[config.mk]
export PLATFORM = asap7
export DESIGN_NAME = l2_arbiter
export DESIGN_NICKNAME = d
export VERILOG_FILES = /design/src/rtl/l2_arb_pkg.sv /design/src/rtl/sat_counter.sv /design/src/rtl/l2_arbiter.sv
export SDC_FILE = /design/constraint.sdc
export NUM_CORES = 1
export LEC_CHECK = 0
export BUFFER_PORTS_ARGS = -buffer_cell BUFx2_ASAP7_75t_R
export CORE_AREA = 2 2 48.9 49.1
export CORNER = WC
export CTS_BUF_LIST = BUFx2_ASAP7_75t_R
export DETAILED_ROUTE_END_ITERATION = 12
export DIE_AREA = 0 0 50.9 51.1
export PLACE_DENSITY = 0.37
export RECOVER_POWER = 50
export SETUP_SLACK_MARGIN = 20.0
export SLEW_MARGIN = 20
export SYNTH_ARGS = -nofsm -noshare
export SYNTH_HDL_FRONTEND = slang
export SYNTH_SLANG_ARGS = --single-unit
export TNS_END_PERCENT = 5
[constraint.sdc]
# times in ps, capacitances in fF
create_clock -name clk -period 960 [get_ports clk]
set_input_delay 288 -clock clk [delete_from_list [all_inputs] [get_ports clk]]
set_output_delay 288 -clock clk [all_outputs]
set_load 1 [all_outputs]
[src/rtl/l2_arb_pkg.sv]
// Shared types and default widths for the L1-to-L2 request arbiter.
package l2_arb_pkg;

  localparam int unsigned DefAddrW = 32;
  localparam int unsigned DefLineW = 256;
  localparam int unsigned DefCntW  = 32;

  typedef enum logic [1:0] {IDLE, BUSY_I, BUSY_D} state_t;

  typedef enum logic {OWN_I, OWN_D} owner_t;

endpackage

[src/rtl/sat_counter.sv]
// Up-counter that sticks at its maximum value instead of wrapping.
module sat_counter #(
  parameter int unsigned W = 32
) (
  input  logic         clk,
  input  logic         reset,
  input  logic         inc,
  output logic [W-1:0] count
);

  logic [W-1:0] count_q;

  // Count register; holds once all ones.
  always_ff @(posedge clk) begin
    if (reset) begin
      count_q <= '0;
    end else if (inc && (count_q != {W{1'b1}})) begin
      count_q <= count_q + 1'b1;
    end
  end

  assign count = count_q;

endmodule

[src/rtl/l2_arbiter.sv]
// Round-robin arbiter sharing the L2 request port between the L1 I-cache and D-cache.
// The winner is latched into a capture register that alone drives the L2 port until
// the L2 responds; the response pulse is routed back to the owner combinationally.
module l2_arbiter
  import l2_arb_pkg::*;
#(
  parameter int unsigned ADDR_W = DefAddrW,
  parameter int unsigned LINE_W = DefLineW,
  parameter int unsigned CNT_W  = DefCntW
) (
  input  logic              clk,
  input  logic              reset,
  input  logic              i_read,
  input  logic [ADDR_W-1:0] i_addr,
  output logic [LINE_W-1:0] i_rdata,
  output logic              i_resp,
  input  logic              d_read,
  input  logic              d_write,
  input  logic [ADDR_W-1:0] d_addr,
  input  logic [LINE_W-1:0] d_wdata,
  output logic [LINE_W-1:0] d_rdata,
  output logic              d_resp,
  output logic              l2_read,
  output logic              l2_write,
  output logic [ADDR_W-1:0] l2_addr,
  output logic [LINE_W-1:0] l2_wdata,
  input  logic [LINE_W-1:0] l2_rdata,
  input  logic              l2_resp,
  output logic [CNT_W-1:0]  cnt_i_grant,
  output logic [CNT_W-1:0]  cnt_d_grant,
  output logic [CNT_W-1:0]  cnt_conflict
);

  state_t              state_q, state_d;
  owner_t              last_q, last_d;
  logic                cap_read_q, cap_read_d;
  logic                cap_write_q, cap_write_d;
  logic [ADDR_W-1:0]   cap_addr_q, cap_addr_d;
  logic [LINE_W-1:0]   cap_wdata_q, cap_wdata_d;

  logic req_i, req_d, grant_i, grant_d, conflict;

  // Arbitration: on a tie the requester that did not win last time gets the port.
  always_comb begin
    req_i    = i_read;
    req_d    = d_read | d_write;
    conflict = (state_q == IDLE) & req_i & req_d;
    grant_i  = (state_q == IDLE) & req_i & (~req_d | (last_q == OWN_D));
    grant_d  = (state_q == IDLE) & req_d & ~grant_i;
  end

  // Next state, capture and response routing.
  always_comb begin
    state_d     = state_q;
    last_d      = last_q;
    cap_read_d  = cap_read_q;
    cap_write_d = cap_write_q;
    cap_addr_d  = cap_addr_q;
    cap_wdata_d = cap_wdata_q;
    i_resp      = 1'b0;
    d_resp      = 1'b0;
    unique case (state_q)
      IDLE: begin
        // l2_resp here is a protocol error and is dropped.
        if (grant_i) begin
          state_d     = BUSY_I;
          last_d      = OWN_I;
          cap_read_d  = 1'b1;
          cap_write_d = 1'b0;
          cap_addr_d  = i_addr;
          cap_wdata_d = '0;
        end else if (grant_d) begin
          // Write-back wins over a simultaneous read from the D-cache.
          state_d     = BUSY_D;
          last_d      = OWN_D;
          cap_read_d  = ~d_write;
          cap_write_d = d_write;
          cap_addr_d  = d_addr;
          cap_wdata_d = d_wdata;
        end
      end
      BUSY_I: begin
        if (l2_resp) begin
          i_resp  = 1'b1;
          state_d = IDLE;
        end
      end
      BUSY_D: begin
        if (l2_resp) begin
          d_resp  = 1'b1;
          state_d = IDLE;
        end
      end
      default: state_d = IDLE;
    endcase
  end

  // State, round-robin pointer and capture register.
  always_ff @(posedge clk) begin
    if (reset) begin
      state_q     <= IDLE;
      last_q      <= OWN_D;
      cap_read_q  <= 1'b0;
      cap_write_q <= 1'b0;
      cap_addr_q  <= '0;
      cap_wdata_q <= '0;
    end else begin
      state_q     <= state_d;
      last_q      <= last_d;
      cap_read_q  <= cap_read_d;
      cap_write_q <= cap_write_d;
      cap_addr_q  <= cap_addr_d;
      cap_wdata_q <= cap_wdata_d;
    end
  end

  // L2 port is fed only from the capture register; read data is broadcast.
  assign l2_read  = (state_q != IDLE) & cap_read_q;
  assign l2_write = (state_q != IDLE) & cap_write_q;
  assign l2_addr  = cap_addr_q;
  assign l2_wdata = cap_wdata_q;
  assign i_rdata  = l2_rdata;
  assign d_rdata  = l2_rdata;

  sat_counter #(.W(CNT_W)) u_cnt_i_grant (
    .clk   (clk),
    .reset (reset),
    .inc   (grant_i),
    .count (cnt_i_grant)
  );

  sat_counter #(.W(CNT_W)) u_cnt_d_grant (
    .clk   (clk),
    .reset (reset),
    .inc   (grant_d),
    .count (cnt_d_grant)
  );

  sat_counter #(.W(CNT_W)) u_cnt_conflict (
    .clk   (clk),
    .reset (reset),
    .inc   (conflict),
    .count (cnt_conflict)
  );

endmodule

[asap7_excerpts/config.mk]
# From asap7/config.mk (excerpt)
# A value set with ?= is a default, which the design's own settings replace.
export DONT_USE_CELLS          = *x1p*_ASAP7* *xp*_ASAP7*
export DONT_USE_CELLS          += SDF* ICG*
export IO_PLACER_H             ?= M4
export IO_PLACER_V             ?= M5
export PLACE_DENSITY ?= 0.60
export MIN_ROUTING_LAYER       ?= M2
export MIN_CLK_ROUTING_LAYER   ?= M4
export MAX_ROUTING_LAYER       ?= M7
[asap7_excerpts/tech.lef]
# From asap7/lef/asap7_tech_1x_201209.lef (excerpt)
LAYER M2
  TYPE ROUTING ;
  DIRECTION HORIZONTAL ;
  WIDTH 0.018 ;
  PITCH 0.045 0.036 ;
END M2
LAYER M3
  TYPE ROUTING ;
  DIRECTION VERTICAL ;
  PITCH 0.036 ;
  WIDTH 0.018 ;
END M3
LAYER M4
  TYPE ROUTING ;
  DIRECTION HORIZONTAL ;
  PITCH 0.048 ;
  WIDTH 0.024 ;
END M4
LAYER M5
  TYPE ROUTING ;
  DIRECTION VERTICAL ;
  PITCH 0.048 ;
  WIDTH 0.024 ;
END M5
LAYER M6
  TYPE ROUTING ;
  DIRECTION HORIZONTAL ;
  PITCH 0.064 ;
  WIDTH 0.032 ;
END M6
LAYER M7
  TYPE ROUTING ;
  DIRECTION VERTICAL ;
  PITCH 0.064 ;
  WIDTH 0.032 ;
  TYPE ROUTING ;
  DIRECTION VERTICAL ;
END M7
# From asap7/lef/asap7sc7p5t_28_R_1x_220121a.lef (excerpt)
SITE asap7sc7p5t
  CLASS CORE ;
  SIZE 0.054 BY 0.270 ;
END asap7sc7p5t
[asap7_excerpts/setRC.tcl]
# From asap7/setRC.tcl (excerpt)
# Resistance in kohm and capacitance in fF, per um of wire. Final timing uses extracted values instead.
set_layer_rc -layer M2 -resistance 4.62311E-02 -capacitance 1.84542E-01
set_layer_rc -layer M3 -resistance 3.63251E-02 -capacitance 1.53955E-01
set_layer_rc -layer M4 -resistance 2.03083E-02 -capacitance 1.89434E-01
set_layer_rc -layer M5 -resistance 1.93005E-02 -capacitance 1.71593E-01
set_layer_rc -layer M6 -resistance 1.18619E-02 -capacitance 1.76146E-01
set_layer_rc -layer M7 -resistance 1.25311E-02 -capacitance 1.47030E-01
set_wire_rc -signal -resistance 3.23151E-02 -capacitance 1.73323E-01
set_wire_rc -clock -resistance 5.13971E-02 -capacitance 1.44549E-01
[asap7_excerpts/cells.lib]
/* Excerpt of the cell library that the flow read, with its values unchanged. It holds, for a
   selection of cell families, the type with the most total area after synthesis (run 1). Some cells
   of the worst setup path after layout (run 1) are included. Some of that path's arcs have their
   delay table, with only the index points near the path's slews and loads. Where several tables fit
   an arc's edges, the slowest sets its delay; tables that set no delay on this path are left out.
   All files have the units and conditions of the first. Everything else is left out. */
/* asap7/lib/NLDM/asap7sc7p5t_INVBUF_RVT_SS_nldm_220122.lib.gz */
library (asap7sc7p5t_INVBUF_RVT_SS_nldm_211120) {
  delay_model : table_lookup;
  capacitive_load_unit (1,ff);
  leakage_power_unit : "1pW";
  time_unit : "1ps";
  voltage_unit : "1V";
  nom_temperature : 100;
  nom_voltage : 0.63;
  operating_conditions (PVT_0P63V_100C) {
    process : 1;
    temperature : 100;
    voltage : 0.63;
  }
  lu_table_template (delay_template_7x7_x1) {
    variable_1 : input_net_transition;
    variable_2 : total_output_net_capacitance;
  }
  cell (BUFx2_ASAP7_75t_R) {
    area : 0.0729;
    leakage_power () {
      value : 1885.9;
    }
    pin (Y) {
      direction : output;
      function : "A";
      max_capacitance : 92.16;
      timing () {
        related_pin : "A";
        timing_sense : positive_unate;
        timing_type : combinational;
        cell_rise (delay_template_7x7_x1) {
          index_1 ("80, 160, 320");
          index_2 ("5.76, 11.52, 23.04");
          values ( \
            "62.1418, 80.8792, 117.768", \
            "76.5867, 95.437, 132.318", \
            "96.8407, 115.442, 152.355" \
          );
        }
      }
    }
    pin (A) {
      direction : input;
      capacitance : 0.5065;
      rise_capacitance : 0.5065;
      fall_capacitance : 0.506375;
    }
  }
  cell (BUFx8_ASAP7_75t_R) {
    area : 0.17496;
    pin (Y) {
      direction : output;
      function : "A";
      max_capacitance : 368.64;
      timing () {
        related_pin : "A";
        timing_sense : positive_unate;
        timing_type : combinational;
        cell_fall (delay_template_7x7_x1) {
          index_1 ("5, 10");
          index_2 ("46.08, 92.16");
          values ( \
            "67.2758, 96.1153", \
            "68.9783, 97.8028" \
          );
        }
      }
    }
    pin (A) {
      direction : input;
      capacitance : 0.795801;
      rise_capacitance : 0.795801;
      fall_capacitance : 0.795226;
    }
  }
  cell (INVx1_ASAP7_75t_R) {
    area : 0.04374;
    pin (Y) {
      direction : output;
      function : "!A";
      max_capacitance : 46.08;
      timing () {
        related_pin : "A";
        timing_sense : negative_unate;
        timing_type : combinational;
        cell_rise (delay_template_7x7_x1) {
          index_1 ("80, 160");
          index_2 ("23.04, 46.08");
          values ( \
            "180.453, 327.172", \
            "211.234, 357.597" \
          );
        }
      }
    }
    pin (A) {
      direction : input;
      capacitance : 0.578766;
      rise_capacitance : 0.578766;
      fall_capacitance : 0.578112;
    }
  }
}
/* asap7/lib/NLDM/asap7sc7p5t_OA_RVT_SS_nldm_211120.lib.gz */
library (asap7sc7p5t_OA_RVT_SS_nldm_211120) {
  lu_table_template (delay_template_7x7_x1) {
    variable_1 : input_net_transition;
    variable_2 : total_output_net_capacitance;
  }
  cell (OA21x2_ASAP7_75t_R) {
    area : 0.10206;
    leakage_power () {
      value : 2495.68;
    }
    pin (Y) {
      direction : output;
      function : "(A1 * B) + (A2 * B)";
      max_capacitance : 92.16;
      timing () {
        related_pin : "B";
        timing_sense : positive_unate;
        timing_type : combinational;
        when : "(A1 * !A2)";
        cell_rise (delay_template_7x7_x1) {
          index_1 ("10, 20, 40, 80, 160, 320");
          index_2 ("1.44, 2.88, 5.76");
          values ( \
            "32.7354, 38.5181, 48.6489", \
            "35.238, 41.0318, 51.1656", \
            "40.1875, 45.9779, 56.11", \
            "48.4416, 54.4008, 64.7197", \
            "60.4605, 66.692, 77.1917", \
            "77.876, 84.6309, 95.6108" \
          );
        }
      }
    }
    pin (A1) {
      direction : input;
      capacitance : 0.513005;
      rise_capacitance : 0.508331;
      fall_capacitance : 0.513005;
    }
    pin (A2) {
      direction : input;
      capacitance : 0.542924;
      rise_capacitance : 0.542924;
      fall_capacitance : 0.542145;
    }
    pin (B) {
      direction : input;
      capacitance : 0.531608;
      rise_capacitance : 0.531608;
      fall_capacitance : 0.525547;
    }
  }
}
/* asap7/lib/NLDM/asap7sc7p5t_SEQ_RVT_SS_nldm_220123.lib */
library (asap7sc7p5t_SEQ_RVT_SS_nldm_220123) {
  cell (DFFHQNx1_ASAP7_75t_R) {
    area : 0.2916;
    leakage_power () {
      value : 3148.24;
    }
    pin (QN) {
      direction : output;
      function : "IQN";
      max_capacitance : 46.08;
    }
    pin (CLK) {
      direction : input;
      capacitance : 0.446638;
      rise_capacitance : 0.446567;
      fall_capacitance : 0.446638;
    }
    pin (D) {
      direction : input;
      capacitance : 0.524726;
      rise_capacitance : 0.524726;
      fall_capacitance : 0.518657;
    }
    ff (IQN,IQNN) {
      clocked_on : "CLK";
      next_state : "!D";
    }
  }
}
/* asap7/lib/NLDM/asap7sc7p5t_SIMPLE_RVT_SS_nldm_211120.lib.gz */
library (asap7sc7p5t_SIMPLE_RVT_SS_nldm_211120) {
  cell (NAND2x1_ASAP7_75t_R) {
    area : 0.08748;
    leakage_power () {
      value : 1019.9;
    }
    pin (Y) {
      direction : output;
      function : "(!A) + (!B)";
      max_capacitance : 46.08;
    }
    pin (A) {
      direction : input;
      capacitance : 0.924899;
      rise_capacitance : 0.924899;
      fall_capacitance : 0.89242;
    }
    pin (B) {
      direction : input;
      capacitance : 0.924444;
      rise_capacitance : 0.924352;
      fall_capacitance : 0.924444;
    }
  }
}
Use of the excerpt's cells after synthesis (run 1) --
Instances and area:
- DFFHQNx1 | number 389, area 113.432 µm²
- BUFx2 | number 688, area 50.155 µm²
- OA21x2 | number 276, area 28.169 µm²
- NAND2x1 | number 313, area 27.381 µm²
- INVx1 | number 395, area 17.277 µm²
- types not in the excerpt (26) | number 799, area 78.747 µm²
- all cells | number 2860, area 315.161 µm²

Worst setup path after layout (run 1), arc by arc --
With extracted wires. A load is pins plus wire; the timer also models wire resistance, so a delay can differ from the table's value at that load.
Launch: path kind input -> register, arrival at the input port 288.0 ps
Arcs:
- BUFx8 | arc A->Y, transitions fall->fall, input wire delay 0.1 ps, input transition 0.4 ps, fanout 43, load capacitance 57.17 fF, cell delay 46.9 ps
- INVx1 | arc A->Y, transitions fall->rise, input wire delay 38.7 ps, input transition 153.7 ps, fanout 60, load capacitance 43.38 fF, cell delay 324.3 ps
- BUFx2 | arc A->Y, transitions rise->rise, input wire delay 21.0 ps, input transition 669.6 ps, fanout 27, load capacitance 19.59 fF, cell delay 181.5 ps
- OA21x2 | arc B->Y, transitions rise->rise, input wire delay 10.7 ps, input transition 164.7 ps, fanout 1, load capacitance 0.61 fF, cell delay 57.4 ps
- OA21x2 | arc B->Y, transitions rise->rise, input wire delay 0.0 ps, input transition 18.4 ps, fanout 1, load capacitance 0.80 fF, cell delay 32.3 ps
At the end point: data arrival time 1000.8 ps, data required time 1123.9 ps, setup slack 123.1 ps

==> impl_metrics.yaml, run 1 <==
run_status:
  status: "finished with violations"
  violations: "max-slew violations"
power:
  pwr-share-seq: 0.460
  power_switching_mw: 0.313
  p_comb_frac: 0.257
  p_per_area_nw_per_um2: 2790
  switching_share: 0.328
  intPower_mw: 0.637
  ir_drop_uv: 657
  clockPowerShare: 0.283
  cellLeakagePower_nw: 4250
timing:
  setup_viol: 0
  period_minus_slack_ps: 837
  tightest_slew_ps: 672
  fin_setup_tns_ps: 0
  report.final.slew_viol_count: 154
  relSlewSlack: -1.10
  fin_worst_skew_ps: 21.8
  fmaxAchievable_mhz: 1190
  min_period_over_period: 0.872
  finalHoldViolCount: 0
  rsz0062_at_grt: "no"
synthesis:
  synth_area_um2: 315
  yosys_warnings: 1
  synth_seq_cells: 389
  synth_largest_area_cell: "DFFHQNx1"
  synthCells: 2860
  synth_top_area_frac: 0.360
  ys_seq_area_frac: 0.360
  avgSynthCellArea_um2: 0.110
  syn_nets: 3442
  synthDistinctLibCells: 31
  synth_area_leaders: "DFFHQNx1 36%, BUFx2 16%, OA21x2 8.9%"
die:
  initial_core_util: 0.144
  die_w_um: 50.9
  rows: 173
  core_um2: 2190
  die_h_um: 51.1
  io_pins: 1482
  die-area_um2: 2600
global_route:
  grt-ovfl-total: 0
  grt_max_degree: 68
  grt_usage: 0.0664
  first_global_vias: 21684
  grt_pass1_wl_um: 19400
clock_network:
  cts_hold_buf: 0
  cts.sinks: 389
  cts_buffers: 87
  cts_resized: 0
  postCtsSetupBuffers: 0
  ctsHtreeMaxLevel: 3
  cts_root_buffer: "BUFx2"
  cts_tree: "built"
  cts.path.max_buffers: 3
  clk_latency_ps: 203
  clk_pin_slew_worst_paths_ps: 35
critical_path:
  rrSetupSlack_ps: 196
  cp.arrival_ps: 1001
  required_ps: 1124
  critPathCaptureType: "flip-flop"
  startpoint_type: "input pin"
  path_max_fanout: 60
  path_class: "in -> reg"
flow_run:
  drv_cap: 0
finish:
  n_antenna_cell: 0
  layout-drive-gt1-share: 0.430
  utilization: 0.157
  stdcell_count: 3476
  num-fill-cells: 9234
  syn2layout_area_growth_pct: 8.67
  final_net_count: 3571
detailed_routing:
  drt-wirelength-per-cell_um: 4.36
  vias_per_cell: 6.86
  ant_nets: 0
  vias: 23858
  dr.pass1.iters: 4
  drc: 0
  drt-initial-drc-count: 390
  routed_wl_um: 15200
min_path:
  hp-class: "reg -> reg"
placement:
  hpwl_um: 12300
  portBuffers: 713
  gp_congestion: 0.565
  dp.cells: 3330
==> layout make-up <==
class / instances / area [um2] / share of cell area
timing repair buffer: 752 / 56.5 / 0.165
tap: 433 / 12.6 / 0.0369
clock buffer: 123 / 8.97 / 0.0262
inverter: 395 / 17.3 / 0.0504
multi-input combinational: 1364 / 132 / 0.385
sequential: 389 / 113 / 0.331
clock inverter: 20 / 1.69 / 0.00494
==> path summary, 6_finish.rpt <==
kind | depth (start not counted) | to | start
hold reg to reg | 1 | u_cnt_d_grant.count[31] | u_cnt_d_grant.count[31]
setup reg to reg | 6 | l2_wdata[49] | state_q[1]
hold / removal | 1 | u_cnt_d_grant.count[31] | u_cnt_d_grant.count[31]
setup / recovery | 5 | u_cnt_conflict.count[20] | reset
==> Yosys cell counts <==
| library cell | instances |
|---|---|
| OR2x2 | 56 |
| AND5x1 | 9 |
| OR5x1 | 14 |
| AND4x1 | 10 |
| AND3x2 | 2 |
| NAND2x1 | 313 |
| AND3x1 | 48 |
| BUFx4f | 1 |
| BUFx6f | 3 |
| OR3x1 | 43 |
| XNOR2x2 | 3 |
| AOI221x1 | 1 |
| BUFx3 | 20 |
| INVx1 | 395 |
| OA31x2 | 4 |
| AOI211x1 | 16 |
| OAI22x1 | 1 |
| DFFHQNx1 | 389 |
| AOI21x1 | 13 |
| AO21x1 | 77 |
| NOR3x1 | 11 |
| OR3x2 | 1 |
| BUFx2 | 688 |
| NAND3x1 | 4 |
| NOR2x1 | 299 |
| OAI21x1 | 19 |
| AND2x2 | 7 |
| AO31x2 | 4 |
| OR4x1 | 70 |
| OA21x2 | 276 |
| OA211x2 | 63 |
==> layer usage <==
| metal | GRT usage | wire length [um] |
|---|---|---|
| M2 | 0.133 | 5540 |
| M3 | 0.0909 | 4850 |
| M4 | 0.0723 | 3100 |
| M5 | 0.0212 | 942 |
| M6 | 0.0310 | 722 |
| M7 | 0 | 3 |
==> sequential cells by signal, indices dropped and copies added (netlist names) <==
register / flops
last_q: 1
l2_addr: 32
l2_wdata: 256
cap_read_q: 1
u_cnt_i_grant.count: 32
state_q: 2
cap_write_q: 1
u_cnt_conflict.count: 32
u_cnt_d_grant.count: 32
==> critical path: stages <==
cell and delay (ps):
BUFx8 47, INVx1 324, BUFx2 182, OA21x2 57
OA21x2 32
==> cells in the final DEF, fill, tap and decap left out, types with 44 or more instances in the layout <==
cell      instances
AND3x1           48
AO21x1           77
BUFx2           851
DFFHQNx1        389
INVx1           395
NAND2x1         313
NOR2x1          299
OA211x2          63
OA21x2          276
OR2x2            56
OR3x1            44
OR4x1            70
==> power groups by stage <==
stage	combinational, mW	sequential [mW]	clock, mW
after floorplan	0.206	0.449	0
after global placement	0.251	0.454	0
after detailed placement	0.251	0.454	0
after CTS	0.252	0.439	0.285
after global routing	0.264	0.441	0.304
final	0.245	0.439	0.270
==> logic make-up after synthesis <==
logic type,share of synthesized area
AO/OA/AOI/OAI,0.162
flip-flops,0.360
AND/OR/NAND/NOR,0.256
XOR/XNOR,0.00153
buffers and inverters,0.221
==> per-stage QoR <==
stage | area (um2) | setup WS [ps] | total power [mW] | hold slack [ps]
2_1_floorplan | 315 | 327 | 0.655 | 78.3
3_3_place_gp | 331 | 176 | 0.706 | 84.6
3_5_place_dp | 331 | 174 | 0.705 | 83.8
4_1_cts | 342 | 181 | 0.976 | 78.5
5_1_grt | 342 | 106 | 1.01 | 59.7
6_report | 342 | 123 | 0.955 | 84.3
Power figures use the tool's default switching activity.
==> run 2: changes to the inputs <==
Settings changed: CORE_AREA 2 2 48.9 49.1 to 2 2 48.6 48.8, DIE_AREA 0 0 50.9 51.1 to 0 0 50.6 50.8, PLACE_DENSITY 0.37 to 0.39, SYNTH_HIERARCHICAL set to 1, SYNTH_MINIMUM_KEEP_SIZE set to 0.
Clock period 960 ps to 760 ps, I/O delays scaled along.
==> run 2 against run 1 <==
The flow still finishes with violations (max-slew violations). Non-clock buffer count grew 48. Count of clock-buffer cells in the layout shrank 8. Core utilization grew 1.0 points. Sequential power grew 27%. Critical path depth shrank 2. Clock skew shrank 2.6 ps. Global-route usage grew 0.65 points.
==> impl_metrics.yaml, run 2 <==
critical_path:
  path_class: "reg -> out"
  required_ps: 532
  cp.arrival_ps: 436
  path_max_fanout: 20
  startpoint_type: "flip-flop"
  critPathCaptureType: "output pin"
global_route:
  grt-ovfl-total: 0
  grt_max_degree: 82
  first_global_vias: 23974
  grt_usage: 0.0728
  grt_pass1_wl_um: 21200
synthesis:
  avgSynthCellArea_um2: 0.118
  synthCells: 2866
  yosys_warnings: 35
  synthDistinctLibCells: 32
  synth_area_leaders: "DFFHQNx1 33%, BUFx2 14%, OA211x2 11%"
  ys_seq_area_frac: 0.334
  synth_top_area_frac: 0.334
  synth_flop_cell: "DFFHQNx1"
  synth_seq_cells: 389
  synth_commonest_cells: "668 x BUFx2, 439 x INVx1, 389 x DFFHQNx1"
  async_flop_share: 0
  synth_area_um2: 340
  yosysMostFrequentCell: "BUFx2"
  syn_nets: 3448
  synth_largest_area_cell: "DFFHQNx1"
timing:
  tightest_slew_ps: 430
  fin_setup_tns_ps: 0
  setup_viol: 0
  finalHoldViolCount: 0
  report.final.slew_viol_count: 24
  fmaxAchievable_mhz: 1510
  fin_worst_skew_ps: 19.2
  min_period_over_period: 0.874
  relSlewSlack: -0.343
  period_minus_slack_ps: 664
  rsz0062_at_grt: "no"
finish:
  layout-drive-gt1-share: 0.516
  final_common_cell: "BUFx2"
  num-fill-cells: 9214
  stdcell_count: 3473
  largest_reg_flops: 256
  n_antenna_cell: 0
  syn2layout_area_growth_pct: 6.08
  mostFrequentLayoutCells: "888 x BUFx2, 438 x INVx1, 389 x DFFHQNx1"
  utilization: 0.167
  final_net_count: 3577
clock_network:
  clk_pin_slew_worst_paths_ps: 41
  cts.path.max_buffers: 3
  clk_latency_ps: 197
  cts.sinks: 389
  cts_tree: "built"
  cts_hold_buf: 0
  postCtsSetupBuffers: 0
  cts_resized: 1
  cts_root_buffer: "BUFx2"
  cts_buffers: 82
  ctsHtreeMaxLevel: 3
die:
  rows: 172
  io_pins: 1482
  die-area_um2: 2570
  core_um2: 2160
  die_w_um: 50.6
  initial_core_util: 0.157
  die_h_um: 50.8
detailed_routing:
  routed_wl_um: 16500
  drc: 0
  vias_per_cell: 7.80
  dr.pass1.iters: 4
  vias: 27079
  ant_nets: 0
  drt-initial-drc-count: 547
  drt-wirelength-per-cell_um: 4.74
power:
  ir_drop_uv: 697
  cellLeakagePower_nw: 4640
  p_per_area_nw_per_um2: 3350
placement:
  portBuffers: 713
  dp.cells: 3340
  hpwl_um: 13200
  gp_congestion: 0.564
flow_run:
  drv_cap: 0
run_status:
  status: "finished with violations"
  violations: "max-slew violations"
min_path:
  hp-class: "in -> reg"
-- run 2: cell count changes in the layout (fill, tap and decap cells not counted), sizes merged, moves of 38 or more --
cell / change
NAND2: -274
AOI21: +251
AOI221: +46
OA211: +251
NOR2: -273
INV: +38
OR2: -38
BUF: +40
-- run 2: critical path: stages (launching register included) --
cell and delay, ps:
DFFHQNx1 111, AND2x4 63, NOR2x1 25, BUFx2 35
-- run 2: final timing paths --
check	cells after the start	slack, ps	from	end
setup / recovery	3	96	state_q[1]	l2_read
setup reg to reg	6	178	last_q	u_cnt_d_grant/count[10]
hold reg to reg	1	85	u_cnt_i_grant/count[31]	u_cnt_i_grant/count[31]
hold / removal	4	79	d_addr[6]	l2_addr[6]
-- run 2: final cells by class --
class / instances / area [um2] / share of cell area
multi-input combinational: 1283 / 144 / 0.401
clock buffer: 115 / 8.38 / 0.0233
timing repair buffer: 800 / 60.3 / 0.167
tap: 431 / 12.6 / 0.0349
sequential: 389 / 113 / 0.315
clock inverter: 16 / 1.87 / 0.00518
inverter: 439 / 19.2 / 0.0534
-- run 2: routing by layer --
layer  GRT usage  vias up  routed length, um
M7             0        -                  2
M6        0.0367       24                827
M5        0.0259      513               1020
M3         0.100     1827               5370
M1             -     9442                  -
M2         0.150    14263               6090
M4        0.0713     1010               3150
-- run 2: cell families after synthesis --
kind of cell | share of synthesized area
buf+inv | 0.241
compound gates | 0.341
flops | 0.334
simple gates | 0.0827
xor+xnor | 0.00142
-- run 2: metrics by stage --
stage	total power, mW	setup slack [ps]	hold slack [ps]	cell area (um2)
after floorplan	0.860	118	77.8	340
after global placement	0.904	118	86.9	349
after detailed placement	0.906	137	84.6	350
after CTS	1.23	49.7	35.8	360
after global routing	1.27	25.7	23.0	360
final	1.21	95.8	78.7	360
-- run 2: power breakdown --
| group | switching (mW) | internal, mW | total [mW] |
|---|---|---|---|
| clock | 0.200 | 0.125 | 0.324 |
| sequential | 0.0295 | 0.529 | 0.559 |
| combinational | 0.175 | 0.144 | 0.322 |
==> run 3: changes to the inputs <==
Settings changed: BUFFER_PORTS_ARGS -buffer_cell BUFx2_ASAP7_75t_R to unset, CORE_AREA 2 2 48.6 48.8 to 2 2 48.1 48.3, DIE_AREA 0 0 50.6 50.8 to 0 0 50.1 50.3, DONT_BUFFER_PORTS set to 1, PLACE_DENSITY 0.39 to 0.33.
==> run 3 against run 2 <==
The flow still finishes with violations (max-slew violations). Core utilization shrank 2.0 points. Sequential share of layout area grew 5.1 points. Clock power grew 8.3%. Critical endpoint unchanged. Largest cell class unchanged.
==> impl_metrics.yaml, run 3 (synthesis gave the netlist of run 2 again) <==
global_route:
  grt_usage: 0.0715
  grt_max_degree: 92
  grt-ovfl-total: 0
  grt_pass1_wl_um: 20100
  first_global_vias: 21199
detailed_routing:
  drc: 0
  routed-wl-m4_um: 3300
  vias_per_cell: 8.70
  route.m3.wl_um: 5190
  drt-initial-drc-count: 462
  routed_wl_um: 15900
  ant_nets: 0
  wl_m2_um: 5550
  dr.pass1.iters: 4
  vias: 24130
  drt-wirelength-per-cell_um: 5.74
timing:
  finalHoldViolCount: 0
  min_period_over_period: 0.881
  fin_setup_tns_ps: 0
  fmaxAchievable_mhz: 1490
  setup_viol: 0
  tightest_slew_ps: 409
  period_minus_slack_ps: 669
  relSlewSlack: -0.277
  rsz0062_at_grt: "no"
  fin_worst_skew_ps: 21.1
  finalWorstSetupSlack_ps: 90.7
  report.final.slew_viol_count: 140
die:
  core_um2: 2110
  rows: 170
  die_h_um: 50.3
  die-area_um2: 2520
  initial_core_util: 0.161
  die_w_um: 50.1
  io_pins: 1482
critical_path:
  required_ps: 532
  path_max_fanout: 30
  startpoint_type: "flip-flop"
  r2r_start: "state_q[0]"
  rrSetupSlack_ps: 95
  ff2ff_path_depth: 5
  path_class: "reg -> out"
  r2r-end: "l2_wdata[195]"
  critPathCaptureType: "output pin"
  cp.arrival_ps: 441
clock_network:
  postCtsSetupBuffers: 0
  ctsHtreeMaxLevel: 3
  cts_buffers: 84
  clk_latency_ps: 206
  cts.sinks: 389
  cts_tree: "built"
  clk_pin_slew_worst_paths_ps: 40
  cts_root_buffer: "BUFx2"
  cts.path.max_buffers: 3
finish:
  n_antenna_cell: 0
  layout-drive-gt1-share: 0.375
  final_common_cell: "INVx1"
  ff_latch_area_um2: 113
  multi_input_area_um2: 144
  largest_reg_flops: 256
  final_net_count: 2869
  syn2layout_area_growth_pct: -8.77
  num-fill-cells: 8452
  mostFrequentLayoutCells: "437 x INVx1, 388 x DFFHQNx1, 314 x OA211x2"
min_path:
  holdPathEnd: "l2_addr[29]"
  hold_depth: 3
  hp-class: "in -> reg"
  holdCritStartpoint: "d_addr[29]"
flow_run:
  drv_cap: 0
run_status:
  status: "finished with violations"
  violations: "max-slew violations"
power:
  ir_drop_uv: 689
  cellLeakagePower_nw: 3620
  p_per_area_nw_per_um2: 3790
placement:
  place_ws_ps: 133
  gp_congestion: 0.563
  hpwl_um: 12400
  portBuffers: 0
## run 3: cell types whose count changed in the layout (fill, tap and decap cells not counted), sizes merged
cell  change
INV       +5
BUF     -700
## run 3: power by group
part | switching (mW) | total [mW] | internal, mW
combinational | 0.160 | 0.263 | 0.100
sequential | 0.0314 | 0.561 | 0.528
clock | 0.213 | 0.351 | 0.137
total | 0.405 | 1.17 | 0.766
## run 3: worst max-delay path, stage by stage (launching register included)
cell	delay, ps
DFFHQNx1	110
AND2x4	76
NOR2x1	42
## run 3: what timing repair did
| action | in CTS | in global routing |
|---|---|---|
| hold endpoints to repair | 46 | 17 |
| endpoints found under the setup margin | 2 | 0 |
| hold buffers | 4 | 16 |
## run 3: area by class of cell
class | count | share of cell area
multi-input cells | 1283 | 0.466
well taps | 426 | 0.0401
inverters | 439 | 0.0623
clock buffers | 125 | 0.0294
repair buffers | 90 | 0.0282
flip-flops and latches | 389 | 0.366
clock inverters | 21 | 0.00744
## run 3: stage by stage
stage	cells	instance area [um2]	hold slack, ps	utilization	power, mW
after floorplan	2866	340	77.8	-	0.860
after global placement	2598	295	80.6	0.140	0.845
after detailed placement	2600	296	81.9	0.140	0.844
after CTS	2750	308	0.0560	0.146	1.19
after global routing	2773	310	0.0731	0.147	1.23
final	2773	310	44.4	0.147	1.17
## run 3: how the worst max path moves through the flow
stage	start	endpoint	slack (ps)	depth (start not counted)
finish	state_q[0]	l2_read	91	2
global route	state_q[0]	l2_write	24	2
CTS	state_q[0]	l2_write	48	2
detailed placement	i_read	l2_wdata[249]	133	5
global placement	i_read	l2_wdata[249]	132	5
floorplan	d_write	u_cnt_d_grant/count[20]	118	9
## run 3: routing by layer
layer | vias up | global-route usage | part of all wire
M2 | 12885 | 0.137 | 0.35
M5 | 541 | 0.0329 | 0.081
M6 | 46 | 0.0260 | 0.036
M3 | 1670 | 0.0986 | 0.33
M1 | 8039 | - | -
M4 | 949 | 0.0798 | 0.21
M7 | - | 0 | 0.00038
